==> src/rtl/bus_decoder_tracked_pkg.sv <==
// pkg_memorymap: slave address map, default target index and response-source type
// shared by the tracked bus decoder.
package pkg_memorymap;

    localparam int NumSlaves = 2;
    localparam int DefaultSlave = NumSlaves;

    // Ranges are half-open: [SlaveStart, SlaveEnd)
    localparam logic [63:0] SlaveStart [NumSlaves] = '{64'h0000_0000, 64'h0000_1000};
    localparam logic [63:0] SlaveEnd   [NumSlaves] = '{64'h0000_1000, 64'h0000_2000};

    typedef logic [$clog2(NumSlaves+1)-1:0] rsp_src_t;

    function automatic logic addr_hit(int idx, logic [63:0] addr);
        if (idx < 0 || idx >= NumSlaves) return 1'b0;
        return addr >= SlaveStart[idx] && addr < SlaveEnd[idx];
    endfunction

endpackage

==> src/rtl/bus_decoder_tracked_fifo.sv <==
// bus_track_fifo: in-order FIFO of slave indices for accepted, unanswered transactions.
// A push is refused while full even if a pop happens in the same cycle.
module bus_track_fifo #(
    parameter int Width = 2,
    parameter int Depth = 4,
    localparam int PtrWidth = Depth > 1 ? $clog2(Depth) : 1,
    localparam int CntWidth = $clog2(Depth+1)
) (
    input  logic                clk_i,
    input  logic                rst_ni,
    input  logic                push_i,
    input  logic                pop_i,
    input  logic [Width-1:0]    data_i,
    output logic [Width-1:0]    data_o,
    output logic                full_o,
    output logic                empty_o,
    output logic [CntWidth-1:0] count_o
);

    logic [Width-1:0]    mem [Depth];
    logic [PtrWidth-1:0] wr_ptr, rd_ptr;
    logic [CntWidth-1:0] count;
    logic                do_push, do_pop;

    function automatic logic [PtrWidth-1:0] next_ptr(logic [PtrWidth-1:0] p);
        return p == PtrWidth'(Depth-1) ? '0 : p + 1'b1;
    endfunction

    assign full_o  = count == CntWidth'(Depth);
    assign empty_o = count == '0;
    assign do_push = push_i && !full_o;
    assign do_pop  = pop_i && !empty_o;
    assign data_o  = mem[rd_ptr];
    assign count_o = count;

    always_ff @(posedge clk_i or negedge rst_ni) begin
        if (!rst_ni) begin
            wr_ptr <= '0;
            rd_ptr <= '0;
            count  <= '0;
        end else begin
            if (do_push) wr_ptr <= next_ptr(wr_ptr);
            if (do_pop) rd_ptr <= next_ptr(rd_ptr);
            count <= count + CntWidth'(do_push) - CntWidth'(do_pop);
        end
    end

    always_ff @(posedge clk_i) begin
        if (do_push) mem[wr_ptr] <= data_i;
    end

endmodule

==> src/rtl/bus_decoder_tracked.sv <==
// bus_decoder_tracked: range-table address decoder with in-order response steering.
// Define BUS_DECODER_ERR_SLAVE_EN to answer unmapped requests with a built-in error slave.
module bus_decoder_tracked
    import pkg_memorymap::*;
#(
    parameter int DWidth = 32,
    parameter int NumofSlave = DefaultSlave,
    parameter int MaxOutstanding = 4,
    localparam int MuxWidth = $clog2(NumofSlave+1),
    localparam int CntWidth = $clog2(MaxOutstanding+1)
) (
    input  logic                clk_i,
    input  logic                rst_ni,
    input  logic                m_req_i,
    input  logic [DWidth-1:0]   m_addr_i,
    output logic                m_gnt_o,
    output logic [NumofSlave:0] sel_o,
    input  logic [NumofSlave:0] s_gnt_i,
    input  logic [NumofSlave:0] s_rsp_valid_i,
    output logic [MuxWidth-1:0] rsp_mux_sel_o,
    output logic                rsp_valid_o,
    output logic                rsp_err_o,
    output logic [CntWidth-1:0] outstanding_o,
    output logic                proto_err_o
);

    localparam int NumTargets = NumofSlave + 1;
    localparam logic [MuxWidth-1:0] DefIdx = MuxWidth'(NumofSlave);

    logic [63:0]           addr;
    logic [MuxWidth-1:0]   target, head;
    logic                  full, empty, target_gnt, head_rsp, is_err_head;
    logic [NumofSlave:0]   ext_mask, head_mask, stray;

    assign addr = 64'(m_addr_i);

    // Descending scan so the lowest matching index wins on overlap
    always_comb begin
        target = DefIdx;
        for (int i = NumofSlave - 1; i >= 0; i--)
            if (addr_hit(i, addr)) target = MuxWidth'(i);
    end

`ifdef BUS_DECODER_ERR_SLAVE_EN
    assign ext_mask    = {1'b0, {NumofSlave{1'b1}}};
    assign target_gnt  = target == DefIdx || s_gnt_i[target];
    assign is_err_head = !empty && head == DefIdx;
    assign head_rsp    = is_err_head || s_rsp_valid_i[head];
`else
    assign ext_mask    = '1;
    assign target_gnt  = s_gnt_i[target];
    assign is_err_head = 1'b0;
    assign head_rsp    = s_rsp_valid_i[head];
`endif

    assign sel_o         = ext_mask & (NumTargets'(m_req_i) << target);
    assign m_gnt_o       = m_req_i && target_gnt && !full;
    assign rsp_mux_sel_o = empty ? DefIdx : head;
    assign rsp_valid_o   = !empty && head_rsp;
    assign rsp_err_o     = rsp_valid_o && is_err_head;

    // Any external response not owned by the head entry is dropped and flagged
    assign head_mask = empty ? '0 : NumTargets'(1'b1) << head;
    assign stray     = s_rsp_valid_i & ext_mask & ~head_mask;

    always_ff @(posedge clk_i or negedge rst_ni) begin
        if (!rst_ni) proto_err_o <= 1'b0;
        else if (|stray) proto_err_o <= 1'b1;
    end

    bus_track_fifo #(
        .Width (MuxWidth),
        .Depth (MaxOutstanding)
    ) u_fifo (
        .clk_i   (clk_i),
        .rst_ni  (rst_ni),
        .push_i  (m_gnt_o),
        .pop_i   (rsp_valid_o),
        .data_i  (target),
        .data_o  (head),
        .full_o  (full),
        .empty_o (empty),
        .count_o (outstanding_o)
    );

endmodule

==> config.mk <==
export PLATFORM = ihp-sg13g2
export DESIGN_NAME = bus_decoder_tracked
export DESIGN_NICKNAME = d
export VERILOG_FILES = /design/src/rtl/bus_decoder_tracked_pkg.sv /design/src/rtl/bus_decoder_tracked_fifo.sv /design/src/rtl/bus_decoder_tracked.sv
export SDC_FILE = /design/constraint.sdc
export NUM_CORES = 1
export LEC_CHECK = 0
export BUFFER_PORTS_ARGS = -buffer_cell sg13g2_buf_2
export CAP_MARGIN = 20
export CELL_PAD_IN_SITES_DETAIL_PLACEMENT = 0
export CELL_PAD_IN_SITES_GLOBAL_PLACEMENT = 1
export CORE_MARGIN = 20
export CORE_UTILIZATION = 25
export CTS_CLUSTER_SIZE = 8
export DETAILED_ROUTE_END_ITERATION = 6
export PLACE_DENSITY = 0.69
export SYNTH_ARGS = -nofsm -noshare
export SYNTH_HDL_FRONTEND = slang
export SYNTH_SLANG_ARGS = --single-unit
==> constraint.sdc <==
create_clock -name clk_i -period 1.7 [get_ports clk_i]
set_input_delay 0.255 -clock clk_i [delete_from_list [all_inputs] [get_ports clk_i]]
set_output_delay 0.255 -clock clk_i [all_outputs]
set_load 0.03 [all_outputs]
== Word-level counts from Yosys, hierarchy flattened ==
Memories as Yosys holds them, arrays and structs flattened.
Index checks and enable logic that the tools add are counted.

* Bits in registers: 8
* Bits in writable memories: 8
* Logic and storage cells: 43
* Output and inout bits: 12
* Memories kept: 1

{| class="wikitable"
|+ Memories
! name !! depth !! width !! read ports !! clocked after Yosys merged registers in !! wr ports !! line !! source
|-
| u_fifo.mem || 4 || 2 || 1 || 0 || 1 || bus_decoder_tracked_fifo.sv:20 || <nowiki>logic [Width-1:0] mem [Depth];</nowiki>
|}

* Reduce and logical (&&, ||, !) cells: 10
* Multiplexer cells: 12
* Bitwise logic cells: 2
* Magnitude comparators: 5
* Shift-type cells: 2
* Add/sub/neg operators: 4
* Equal/unequal tests: 3

{| class="wikitable"
|+ Operator list
! operator !! count
|-
| 32-bit by 13-bit greater-or-equal comparator with 1-bit output (second input constant) || 1
|-
| 32-bit by 13-bit less-than comparator with 1-bit output (second input constant) || 1
|-
| 32-bit by 14-bit less-than comparator with 1-bit output (second input constant) || 1
|-
| 2-bit two-way mux || 5
|-
| 1-bit logical AND || 6
|-
| 2-bit by 3-bit less-than comparator with 1-bit output (second input constant) || 2
|-
| 2-bit by 1-bit adder with 2-bit output (second input constant) || 2
|-
| 1-bit binary-select mux with 2-bit select || 2
|-
| 2-bit == test (second input constant) || 2
|-
| 1-bit two-way mux || 4
|-
| 3-bit by 1-bit adder with 3-bit output || 1
|-
| 3-bit bitwise AND || 1
|-
| 3-bit == test (second input constant) || 1
|-
| 3-bit logical NOT || 1
|-
| 3-bit two-way mux || 1
|-
| 3-bit inverter || 1
|-
| 3-bit OR reduction || 1
|-
| 1-bit by 2-bit left shift with 3-bit output || 1
|-
| 1-bit by 2-bit left shift with 3-bit output (first input constant) || 1
|-
| 3-bit by 1-bit subtractor with 3-bit output || 1
|-
| 1-bit logical NOT || 2
|}

== Logic depth before layout (Yosys ltp) ==
Gate-level depths: netlist (run 1).

* Word-level depth: 11
* Mapped depth: 9
* Depth with buffers taken out: 7

== By module ==
A second synthesis (run 1) with hierarchy kept.

* Cell total of the unflattened synthesis: 96
* Area total of the unflattened synthesis: 1,745.4 um^2

{| class="wikitable"
|+ By module, submodules not included
! module !! instances !! area an instance (um^2) !! seq. area each (um^2) !! cells an instance
|-
| bus_track_fifo || 1 || 1,310.0 || 734.8 || 58
|-
| bus_decoder_tracked || 1 || 435.4 || 49.0 || 38
|}

== Worst setup path before layout (run 1) ==
Ideal clock, no wire load.

* Kind: register -> register
* Start point: reg u_fifo.rd_ptr[0]
* End point: reg u_fifo.count[0] (netlist: u_fifo.count_o[0])
* Period minus slack after synthesis: 1.343 ns
* Setup slack: 0.357 ns
* Required time: 1.576 ns
* Cell stages (with the launch flop): 7
* Data arrival time: 1.218 ns
* Buffers on the path: 0
* Library setup time: 0.124 ns
* Cells stage by stage: dfrbpq_1 -> mux4_1 -> mux2_1 -> mux2_2 -> nor2b_2 -> mux2_1 -> xnor2_1

* Word-level cells in the longest chain between the ends: 6

{| class="wikitable"
|+ Ends and longest elaborated chain
! item !! line !! source
|-
| start: declaration || bus_decoder_tracked_fifo.sv:21 || <nowiki>logic [PtrWidth-1:0] wr_ptr, rd_ptr;</nowiki>
|-
| start signal: assignment || bus_decoder_tracked_fifo.sv:43 || <nowiki>if (do_pop) rd_ptr <= next_ptr(rd_ptr);</nowiki>
|-
| memory read 4 x 2 bit || n/a ||
|-
| 1-bit binary-select mux with 2-bit select || bus_decoder_tracked.sv:53 || <nowiki>assign head_rsp = s_rsp_valid_i[head];</nowiki>
|-
| 1-bit two-way mux (implied by the code) || bus_decoder_tracked.sv:53 ||
|-
| 1-bit logical AND || bus_decoder_tracked.sv:59 || <nowiki>assign rsp_valid_o = !empty && head_rsp;</nowiki>
|-
| named net rsp_valid_o || bus_decoder_tracked.sv:21 || <nowiki>output logic rsp_valid_o,</nowiki>
|-
| 1-bit logical AND || bus_decoder_tracked_fifo.sv:32 || <nowiki>assign do_pop = pop_i && !empty_o;</nowiki>
|-
| 3-bit by 1-bit subtractor with 3-bit output || bus_decoder_tracked_fifo.sv:44 || <nowiki>count <= count + CntWidth'(do_push) - CntWidth'(do_pop);</nowiki>
|-
| end signal: assignment || bus_decoder_tracked_fifo.sv:44 ||
|-
| end: declaration || bus_decoder_tracked_fifo.sv:22 || <nowiki>logic [CntWidth-1:0] count;</nowiki>
|}

The timed path passes the listed nets, and every way through them passes these cells. The select of a mux whose other input is x is not followed.
A chain may end at the register's enable or synchronous reset.

== Worst setup path after layout (run 1) ==
* Start point: reg u_fifo.rd_ptr[0]
* End point: out rsp_valid_o

* Word-level cells in the longest chain between the ends: 4

{| class="wikitable"
|+ Ends and longest elaborated chain
! item !! line
|-
| memory read 4 x 2 bit || n/a
|-
| 1-bit binary-select mux with 2-bit select || bus_decoder_tracked.sv:53
|-
| 1-bit two-way mux (implied by the code) || bus_decoder_tracked.sv:53
|-
| 1-bit logical AND || bus_decoder_tracked.sv:59
|-
| end: declaration || bus_decoder_tracked.sv:21
|}

No other way between the ends. The select of a mux whose other input is x is not followed.

==> results of run 1 <==
==> final cells by class <==
class                      count  area [µm²]
fill                         441        4480
multi-input combinational     70         933
timing repair buffer          41         368
inverter                       6        45.4
clock buffer                   5        72.6
sequential                    16         784
tie                            9        65.3
==> registers in the layout (all words and copies together), names as in the netlist <==
signal          cells
u_fifo.wr_ptr       2
u_fifo.count_o      3
proto_err_o         1
u_fifo.rd_ptr       2
u_fifo.mem          8
==> power groups by stage <==
stage          clock (mW)  sequential [mW]  combinational (mW)
2_1_floorplan           0            0.705               0.305
3_3_place_gp            0            0.694               0.395
3_5_place_dp            0            0.696               0.403
4_1_cts             0.199            0.691               0.403
5_1_grt             0.213            0.699               0.430
6_report            0.192            0.690               0.399
==> metal layers <==
| metal | global-route usage, % | up-vias | share of wire, % |
|---|---|---|---|
| Metal4 | 0 | 0 | 0 |
| Metal2 | 7.26 | 363 | 46 |
| Metal5 | 0 | - | 0 |
| Metal1 | - | 455 | - |
| Metal3 | 6.55 | 0 | 54 |
==> per-stage QoR <==
step | hold slack, ps | worst slack, ps
floorplan | 285 | 357
global placement | 297 | 216
detailed placement | 299 | 211
CTS | 273 | 49.5
global route | 283 | 12.9
finish | 279 | 83.1
==> cells in the mapped netlist, types with 2 or more instances <==
cell type and number:
dfrbpq_1 16, mux2_1 11, o21ai_1 6, inv_1 5, nand2_1 5, nand2b_1 5
nor4_2 5, nor3_1 4, a21oi_1 3, nand3_1 3, nor2_1 3, nor3_2 3
xnor2_1 3, and3_2 2, buf_8 2, mux4_1 2, nand4_1 2, nor2b_1 2
==> cells by family (layout without fill, tap and decap cells) <==
| group | after synthesis | after routing | share of synthesized area, % |
|---|---|---|---|
| mux | 14 | 14 | 16.2 |
| flops | 16 | 16 | 42.8 |
| xor+xnor | 4 | 4 | 3.17 |
| compound gates | 10 | 10 | 5.25 |
| simple gates | 42 | 42 | 26.4 |
| other cells | 2 | 9 | 0.793 |
| buf+inv | 9 | 52 | 5.45 |
==> worst max-delay path, cell delays in order, from the launching register on <==
cell and delay (ps):
dfrbpq_1 260, mux4_1 320, mux2_1 160, mux2_2 140, nor2b_2 160, buf_2 150
==> worst min path at each step <==
stage / slack [ps] / cells past startpoint / endpoint / from
after global routing: 280 / 3 / proto_err_o / s_rsp_valid_i[2]
after detailed placement: 300 / 1 / proto_err_o / proto_err_o
after global placement: 300 / 1 / proto_err_o / proto_err_o
final: 280 / 3 / proto_err_o / s_rsp_valid_i[2]
after floorplan: 290 / 1 / u_fifo.rd_ptr[1] / u_fifo.rd_ptr[1]
after CTS: 270 / 3 / proto_err_o / s_rsp_valid_i[2]
==> results.md, run 1 <==
- Run status: complete, no violations
- I/O pin cnt: 53
- WL Metal3: 2110 µm
- Relative slew slack: roughly nine tenths
- Sequential-to-total area share from yosys stat: between 40% and 50%
- Final setup viols: 0
- Worst reg2reg path endpoint: u_fifo.count_o[2]
- Distinct cells, synth: 33
- Share of cells above drive strength 1: just over 40%
- Post-synth top area cell: dfrbpq_1
- Post-cts hold buffer count: 0
- Detailed placement HPWL: 3360 µm
- Final cell count without fillers: roughly 150
- GRT Total Usage: roughly 3.4%
- Leak: roughly 290 nW
- F_max: 0.618 GHz
- Sequential group share of total power: 53.9%
- Unrepaired setup endpoints after global routing: no
- Crit share post-route: between 90 and 100%
- Gate Count Post-Synth: 97
- Initial antenna violation count: 0
- First-pass GRT wire length: around 5800 µm
- Site Rows: 21
- Final Skew: about 4.2 ps
- Tmin final: 1620 ps
- CTS tree: built
- Root buffer cell: buf_4
- Port-buffer cells: 39
- Worst r2r path cells: 6
- Logic pwr share: 31.2%
- Clk buf depth: 2
- Final core utilization: 33.6%
- Pins over their slew limit: 0
- Setup TNS Final: 0 ps
- Die Y: about 130 µm
- Area grow syn2layout: 23.9%
- Peak supply drop: roughly 0.0020 V
- Crit path launch: u_fifo.rd_ptr[0]
- CP max FO: 4
- Placed Instances: 142
- Ys flop type: dfrbpq_1
- CTS clk-pin slew, worst paths: 40 ps
- Post-Syn Area per Cell: ~19 µm²
- Setup Crit Path Kind: reg -> out
- Die width: approximately 130 µm
- Ys Warns: 1
- Setup crit end kind: output port
- Final WL: ~3900 µm
- Most frequent cells in the layout: buf_2, dfrbpq_1, mux2_1, tiehi, o21ai_1
- Cell area after layout: around 0.0023 mm²
- Gpl congestion: 0.612
- Starting Density: between 20% and 30%
- Total grt overflow: 0
- CP arrival: around 1400 ps
- Post-CTS resize count: 0
- DRC viols: 0
- CP Launch Type: register
- Max Cap Violations: 0
- Power density over the cells: ~560 mW/mm²
- Worst R2R Start: u_fifo.rd_ptr[0]
- Int Power: 0.949 mW
- Vias/cell: between 5 and 6
- Synth top area share: 42.8%
- Number of setup buffers added after CTS: 0
- DIE AREA: 0.0158 mm²
- Hold Vio Cnt, Final: 0
- R2R setup slack: around 300 ps
- Post-DP Area: roughly 0.0022 mm²
- Post-route ant nets: 0
- TritonCTS Buffers: 5
- Clock Latency Late Sink: between 150 and 200 ps
- Core area: a little under 0.007 mm²
- Yosys reg bits: 16
- Slew @ Worst Pin: 271 ps
- Worst Path Required: 1440 ps
- Layout Nets: 190
- Vias: 818
- Initial drt markers: 33
- Routed wl Metal4: 0 µm
- Net Sw Frac: about a quarter
- Num Clock Sinks: 16
- Final total power: 1.28 mW
- Antenna diode count: 0
- Vias in the first global route: between 900 and 1000
- Worst Setup EP: rsp_valid_o
- First drt pass iteration count: 2
- Clock power share: about 15%
- Well Taps: 0
- Routed len/inst: around 26 µm
- Largest net degree at the start of global routing: 9
- Commonest non-fill, non-tap cell in the layout: buf_2
- Sw power: approximately 0.33 mW
- Post-synthesis cell area: approximately 0.0018 mm²
- Max-fanout violation count: 0
- Min-Delay Path Class: in -> reg
- Top cells by area, synth: dfrbpq_1, mux2_1, nor4_2, mux4_1, o21ai_1
- H-tree depth: 2
- Metal2 WL: ~1800 µm
No activity file was read; power rests on OpenSTA's default activity.
==> run 2, diff against run 1 <==
--- a/config.mk
+++ b/config.mk
@@ -11,7 +11,6 @@
 export CELL_PAD_IN_SITES_GLOBAL_PLACEMENT = 1
 export CORE_MARGIN = 20
 export CORE_UTILIZATION = 25
-export CTS_CLUSTER_SIZE = 8
 export DETAILED_ROUTE_END_ITERATION = 6
 export PLACE_DENSITY = 0.69
 export SYNTH_ARGS = -nofsm -noshare
==> constraint.sdc (replaced) <==
create_clock -name clk_i -period 1.7 [get_ports clk_i]
set_input_delay 0.34 -clock clk_i [delete_from_list [all_inputs] [get_ports clk_i]]
set_output_delay 0.34 -clock clk_i [all_outputs]
set_load 0.03 [all_outputs]
==> run 2 against run 1 <==
Setup slack improved by 11 ps. Worst hold slack improved by 28 ps. Power up 1.6%. Register-to-register slack gained 50 ps. Fmax grew 0.67%. Critical path type unchanged. Largest cell class unchanged. Largest power group unchanged.
==> results.md, run 2 (same netlist as run 1, synthesis figures left out) <==
- Final setup viols: 0 (unchanged)
- Antenna diode count: 0 (unchanged)
- DRC viols: 0 (unchanged)
- Min-Delay Path Class: reg -> reg (was in -> reg)
- Well Taps: 0 (unchanged)
- Slew @ Worst Pin: 284 ps (was 271 ps)
- Setup crit end kind: output port (unchanged)
- Sequential group share of total power: 53.3% (was 53.9%)
- Commonest non-fill, non-tap cell in the layout: buf_2 (unchanged)
- Setup Crit Path Kind: reg -> out (unchanged)
- Power density over the cells: 563 mW/mm² (was 565 mW/mm²)
- Post-route ant nets: 0 (unchanged)
- Area grow syn2layout: 26.4% (was 23.9%)
- Max-fanout violation count: 0 (unchanged)
- CP arrival: 1270 ps (was 1360 ps)
- Final total power: 1.30 mW (was 1.28 mW)
- Final-layout fill cell count: 457 (was 441)
- Max Cap Violations: 0 (unchanged)
- Net Sw Frac: 25.9% (about the same)
- Number of flip-flops in the largest register: 8 (unchanged)
- Run status: complete, no violations (unchanged)
- Final WL: 3880 µm (about the same)
- I/O pin cnt: 53 (unchanged)
- Leak: 285 nW (was 291 nW)
- Vias in the first global route: 942 (was 925)
- Placed Instances: 144 (was 142)
- Pins over their slew limit: 0 (unchanged)
- Vias: 832 (was 818)
- Die width: 126 µm (unchanged)
- Int Power: 0.964 mW (was 0.949 mW)
- Final cell count without fillers: 153 (was 147)
- Initial drt markers: 32 (was 33)
- Most frequent cells in the layout: buf_2, dfrbpq_1, mux2_1, buf_1, tiehi (was buf_2, dfrbpq_1, mux2_1, tiehi, o21ai_1)
- Root buffer cell: buf_4 (unchanged)
- Crit share post-route: 94.5% (was 95.1%)
- CTS tree: built (unchanged)
- Cell area after layout: 0.00231 mm² (was 0.00227 mm²)
- Routed len/inst: 25.3 µm (was 26.4 µm)
- Tmin final: 1610 ps (was 1620 ps)
- Core area: 0.00674 mm² (unchanged)
- First-pass GRT wire length: 5880 µm (was 5820 µm)
- Biggest register: u_fifo.mem (unchanged)
- Setup TNS Final: 0 ps (unchanged)
- Num Clock Sinks: 16 (unchanged)
- Final Skew: 2.10 ps (was 4.17 ps)
- TritonCTS Buffers: 5 (unchanged)
- Port-buffer cells: 39 (unchanged)
- Total grt overflow: 0 (unchanged)
- Largest net degree at the start of global routing: 9 (unchanged)
- Unrepaired setup endpoints after global routing: no (unchanged)
- DIE AREA: 0.0158 mm² (unchanged)
- CP max FO: 4 (unchanged)
- Logic pwr share: 32.1% (was 31.2%)
- Initial antenna violation count: 0 (unchanged)
- Peak supply drop: 0.00233 V (was 0.00204 V)
- Site Rows: 21 (unchanged)
- First drt pass iteration count: 3 (was 2)
- CTS clk-pin slew, worst paths: 40 ps (about the same)
- Vias/cell: 5.44 (was 5.56)
- F_max: 0.623 GHz (was 0.618 GHz)
- Detailed placement HPWL: 3300 µm (was 3360 µm)
- Relative slew slack: 88.7% (was 89.2%)
- Post-cts hold buffer count: 0 (unchanged)
- H-tree depth: 2 (unchanged)
- CP Launch Type: register (unchanged)
- Sw power: 0.337 mW (was 0.331 mW)
- Worst Path Required: 1360 ps (was 1440 ps)
- Hold Vio Cnt, Final: 0 (unchanged)
- Clk buf depth: 2 (unchanged)
- Clock power share: 14.6% (was 15.0%)
- Post-DP Area: 0.00221 mm² (was 0.00220 mm²)
- Share of cells above drive strength 1: 40.5% (was 41.5%)
- Gpl congestion: 0.615 (was 0.612)
- Clock Latency Late Sink: 180 ps (about the same)
- GRT Total Usage: 3.41% (was 3.44%)
- Layout Nets: 196 (was 190)
- Die Y: 126 µm (unchanged)
- Starting Density: 27.1% (unchanged)
## run 2: cell count changes in the layout (fill, tap and decap cells not counted)
| cell | change |
|---|---|
| buf_1 | +6 |
| dfrbpq_1 | -1 |
| dfrbpq_2 | +1 |
## run 2: power by group through the flow
stage               sequential [mW]  combinational [mW]  clock (mW)
CTS                           0.695               0.409       0.198
global route                  0.701               0.452       0.216
floorplan                     0.705               0.305           0
global placement              0.694               0.395           0
finish                        0.694               0.418       0.190
detailed placement            0.698               0.401           0
## run 2: what timing repair did
action,in CTS,in global routing
setup endpoints to repair,1,1
gates cloned,0,0
setup buffers,2,2
pin swaps,0,0
gates resized for setup,1,0
## run 2: worst paths after layout
kind	startpoint	to	slack (ps)	depth (start not counted)
max	u_fifo.rd_ptr[0]	rsp_valid_o	90	5
max in group asynchronous	rst_ni	u_fifo.count_o[2]	1260	1
min reg2reg	u_fifo.rd_ptr[0]	u_fifo.rd_ptr[0]	310	1
min in group asynchronous	rst_ni	proto_err_o	420	1
min	u_fifo.rd_ptr[0]	u_fifo.rd_ptr[0]	310	1
max reg2reg	u_fifo.rd_ptr[0]	u_fifo.count_o[2]	350	6
## run 2: metal layers
| metal | vias up | track usage, % | wire [µm] |
|---|---|---|---|
| Metal5 | - | 0 | 0 |
| Metal2 | 367 | 7.32 | 1780 |
| Metal3 | 4 | 6.42 | 2090 |
| Metal4 | 0 | 0 | 12 |
| Metal1 | 461 | - | - |
## run 2: critical path, cell delays in order (launching register included)
cell and delay [ps]:
dfrbpq_2 230, mux4_1 280, mux2_1 170, mux2_2 140
nor2b_2 130, buf_2 130
## run 2: final cells by class
type | count | area [µm²] | share of cell area [%]
multi-input cells | 70 | 933 | 40.3
flip-flops and latches | 16 | 786 | 34.0
repair buffers | 47 | 412 | 17.8
clock buffers | 5 | 72.6 | 3.14
tie cells | 9 | 65.3 | 2.82
inverters | 6 | 45.4 | 1.96
## run 2: metrics by stage
stage | setup slack (ps) | utilization (%) | hold slack (ps)
after floorplan | 224 | - | 285
after global placement | 92.9 | 32.8 | 297
after detailed placement | 79.8 | 32.8 | 300
after CTS | 56.1 | 34.1 | 310
after global routing | 23.6 | 34.3 | 316
final | 93.8 | 34.3 | 307
==> run 3, diff against run 2 <==
--- a/config.mk
+++ b/config.mk
@@ -5,14 +5,14 @@
 export SDC_FILE = /design/constraint.sdc
 export NUM_CORES = 1
 export LEC_CHECK = 0
-export BUFFER_PORTS_ARGS = -buffer_cell sg13g2_buf_2
 export CAP_MARGIN = 20
 export CELL_PAD_IN_SITES_DETAIL_PLACEMENT = 0
 export CELL_PAD_IN_SITES_GLOBAL_PLACEMENT = 1
 export CORE_MARGIN = 20
-export CORE_UTILIZATION = 25
+export CORE_UTILIZATION = 47
 export DETAILED_ROUTE_END_ITERATION = 6
-export PLACE_DENSITY = 0.69
+export DONT_BUFFER_PORTS = 1
+export PLACE_DENSITY = 0.9
 export SYNTH_ARGS = -nofsm -noshare
 export SYNTH_HDL_FRONTEND = slang
 export SYNTH_SLANG_ARGS = --single-unit
==> run 3 against run 2 <==
Clock skew increased by 6.5 ps. Count of clock-buffer cells in the layout unchanged. Sequential power increased by 0.6%. Sequential share of layout area increased by 7.3 points. Critical path type unchanged. Largest power group unchanged. Highest routed layer unchanged.
==> results.md, run 3 (same netlist as run 1, synthesis figures left out) <==
- Final total power: 1.17 mW (was 1.30 mW)
- Relative slew slack: 88.5% (was 88.7%)
- Most frequent cells in the layout: dfrbpq_1, mux2_1, tiehi, o21ai_1 (was buf_2, dfrbpq_1, mux2_1, buf_1, tiehi)
- I/O pin cnt: 53 (unchanged)
- Detailed placement HPWL: 2890 µm (was 3300 µm)
- DIE AREA: 0.0105 mm² (was 0.0158 mm²)
- Hold Vio Cnt, Final: 0 (unchanged)
- Setup TNS Final: 0 ps (unchanged)
- Leak: 110 nW (was 285 nW)
- Starting Density: 52.1% (was 27.1%)
- Power density over the cells: 617 mW/mm² (was 563 mW/mm²)
- Post-route ant nets: 0 (unchanged)
- Die width: 102 µm (was 126 µm)
- First drt pass iteration count: 4 (was 3)
- Die Y: 102 µm (was 126 µm)
- Well Taps: 0 (unchanged)
- Run status: complete, no violations (unchanged)
- Vias/cell: 6.36 (was 5.44)
- Setup crit end kind: output port (unchanged)
- CTS clk-pin slew, worst paths: 50 ps (was 40 ps)
- Unrepaired setup endpoints after global routing: no (unchanged)
- Post-cts hold buffer count: 0 (unchanged)
- Gpl congestion: 0.477 (was 0.615)
- Vias: 700 (was 832)
- Worst R2R Start: u_fifo.rd_ptr[0] (unchanged)
- CP Launch Type: register (unchanged)
- Routed len/inst: 31.0 µm (was 25.3 µm)
- Root buffer cell: buf_2 (was buf_4)
- First-pass GRT wire length: 5010 µm (was 5880 µm)
- Setup Crit Path Kind: reg -> out (unchanged)
- Share of cells above drive strength 1: 20.9% (was 40.5%)
- Largest net degree at the start of global routing: 9 (unchanged)
- Total grt overflow: 0 (unchanged)
- Num Clock Sinks: 16 (unchanged)
- Number of flip-flops in the largest register: 8 (unchanged)
- Crit share post-route: 92.3% (was 94.5%)
- Max-fanout violation count: 0 (unchanged)
- H-tree depth: 2 (unchanged)
- CP max FO: 4 (unchanged)
- Peak supply drop: 0.00486 V (was 0.00233 V)
- Final Skew: 8.65 ps (was 2.10 ps)
- R2R setup slack: 260 ps (was 350 ps)
- Layout Nets: 153 (was 196)
- Final cell count without fillers: 110 (was 153)
- Site Rows: 15 (was 21)
- Slew @ Worst Pin: 289 ps (was 284 ps)
- Final WL: 3420 µm (was 3880 µm)
- CP arrival: 1230 ps (was 1270 ps)
- Final setup viols: 0 (unchanged)
- Worst Path Required: 1360 ps (about the same)
- Port-buffer cells: 0 (was 39)
- Max Cap Violations: 0 (unchanged)
- Crit path launch: u_fifo.rd_ptr[0] (unchanged)
- Commonest non-fill, non-tap cell in the layout: dfrbpq_1 (was buf_2)
- GRT Total Usage: 4.61% (was 3.41%)
- Pins over their slew limit: 0 (unchanged)
- Tmin final: 1570 ps (was 1610 ps)
- Biggest register: u_fifo.mem (unchanged)
- F_max: 0.637 GHz (was 0.623 GHz)
- TritonCTS Buffers: 5 (unchanged)
- Worst reg2reg path endpoint: u_fifo.count_o[0] (was u_fifo.count_o[2])
- DRC viols: 0 (unchanged)
- Antenna diode count: 0 (unchanged)
- CTS tree: built (unchanged)
- Worst r2r path cells: 6 (unchanged)
- Initial antenna violation count: 0 (unchanged)
- Hold WS: 250 ps (was 307 ps)
- Placed Instances: 105 (was 144)
- Min-Delay Path Class: in -> async (was reg -> reg)
- Vias in the first global route: 672 (was 942)
- Area grow syn2layout: 3.96% (was 26.4%)
- Clk buf depth: 2 (unchanged)
- Initial drt markers: 47 (was 32)
- Clock Latency Late Sink: 180 ps (about the same)
- Core area: 0.00351 mm² (was 0.00674 mm²)
==> run 3: cell count changes in the layout (fill, tap and decap cells not counted), sizes merged <==
cell,previous run,this run
buf,52,9
==> run 3: what timing repair did <==
item                                   CTS  global route
endpoints found under the hold margin    0             0
resized for setup                        0             1
setup buffers                            0             0
setup endpoints to repair                0             1
==> run 3: power by group <==
part	internal [mW]	total, mW	switching [mW]
clock network	0.0580	0.136	0.0775
logic	0.175	0.340	0.165
registers	0.631	0.698	0.0668
total	0.865	1.17	0.309
==> run 3: worst max path at each step <==
stage               slack, ps          endpoint
floorplan                 220          sel_o[0]
finish                    130       rsp_valid_o
CTS                        60       rsp_valid_o
global route               50       rsp_valid_o
global placement          190  u_fifo.mem[2][0]
detailed placement        150  u_fifo.mem[3][1]
==> run 3: per-stage QoR <==
step | instance area, µm² | worst slack (ps) | utilization, %
after detailed placement | 1860 | 148 | 52.9
final | 1900 | 131 | 54.2
after CTS | 1900 | 56.9 | 54.2
after global placement | 1860 | 193 | 52.9
after floorplan | 1880 | 224 | -
after global routing | 1900 | 52.0 | 54.2
==> run 3: cell type report <==
type | instances | area, µm²
tie | 9 | 65.3
multi-input combinational | 70 | 933
fill | 190 | 1610
inverter | 6 | 45.4
clock buffer | 5 | 45.4
timing repair buffer | 4 | 29.0
sequential | 16 | 786
==> run 3: routing by layer <==
| metal | routed length, µm | GRT usage (%) | share of wire (%) | up-vias |
|---|---|---|---|---|
| Metal1 | - | - | - | 375 |
| Metal5 | 0 | 0 | 0 | - |
| Metal3 | 1100 | 5.81 | 32 | 25 |
| Metal4 | 112 | 0 | 3.3 | 0 |
| Metal2 | 2200 | 13.7 | 65 | 300 |
==> run 3: critical path, cell delays in order, from the launching register on <==
cell	delay (ps)
dfrbpq_2	240
mux4_1	290
mux2_1	160
mux2_2	140
nor2b_2	240
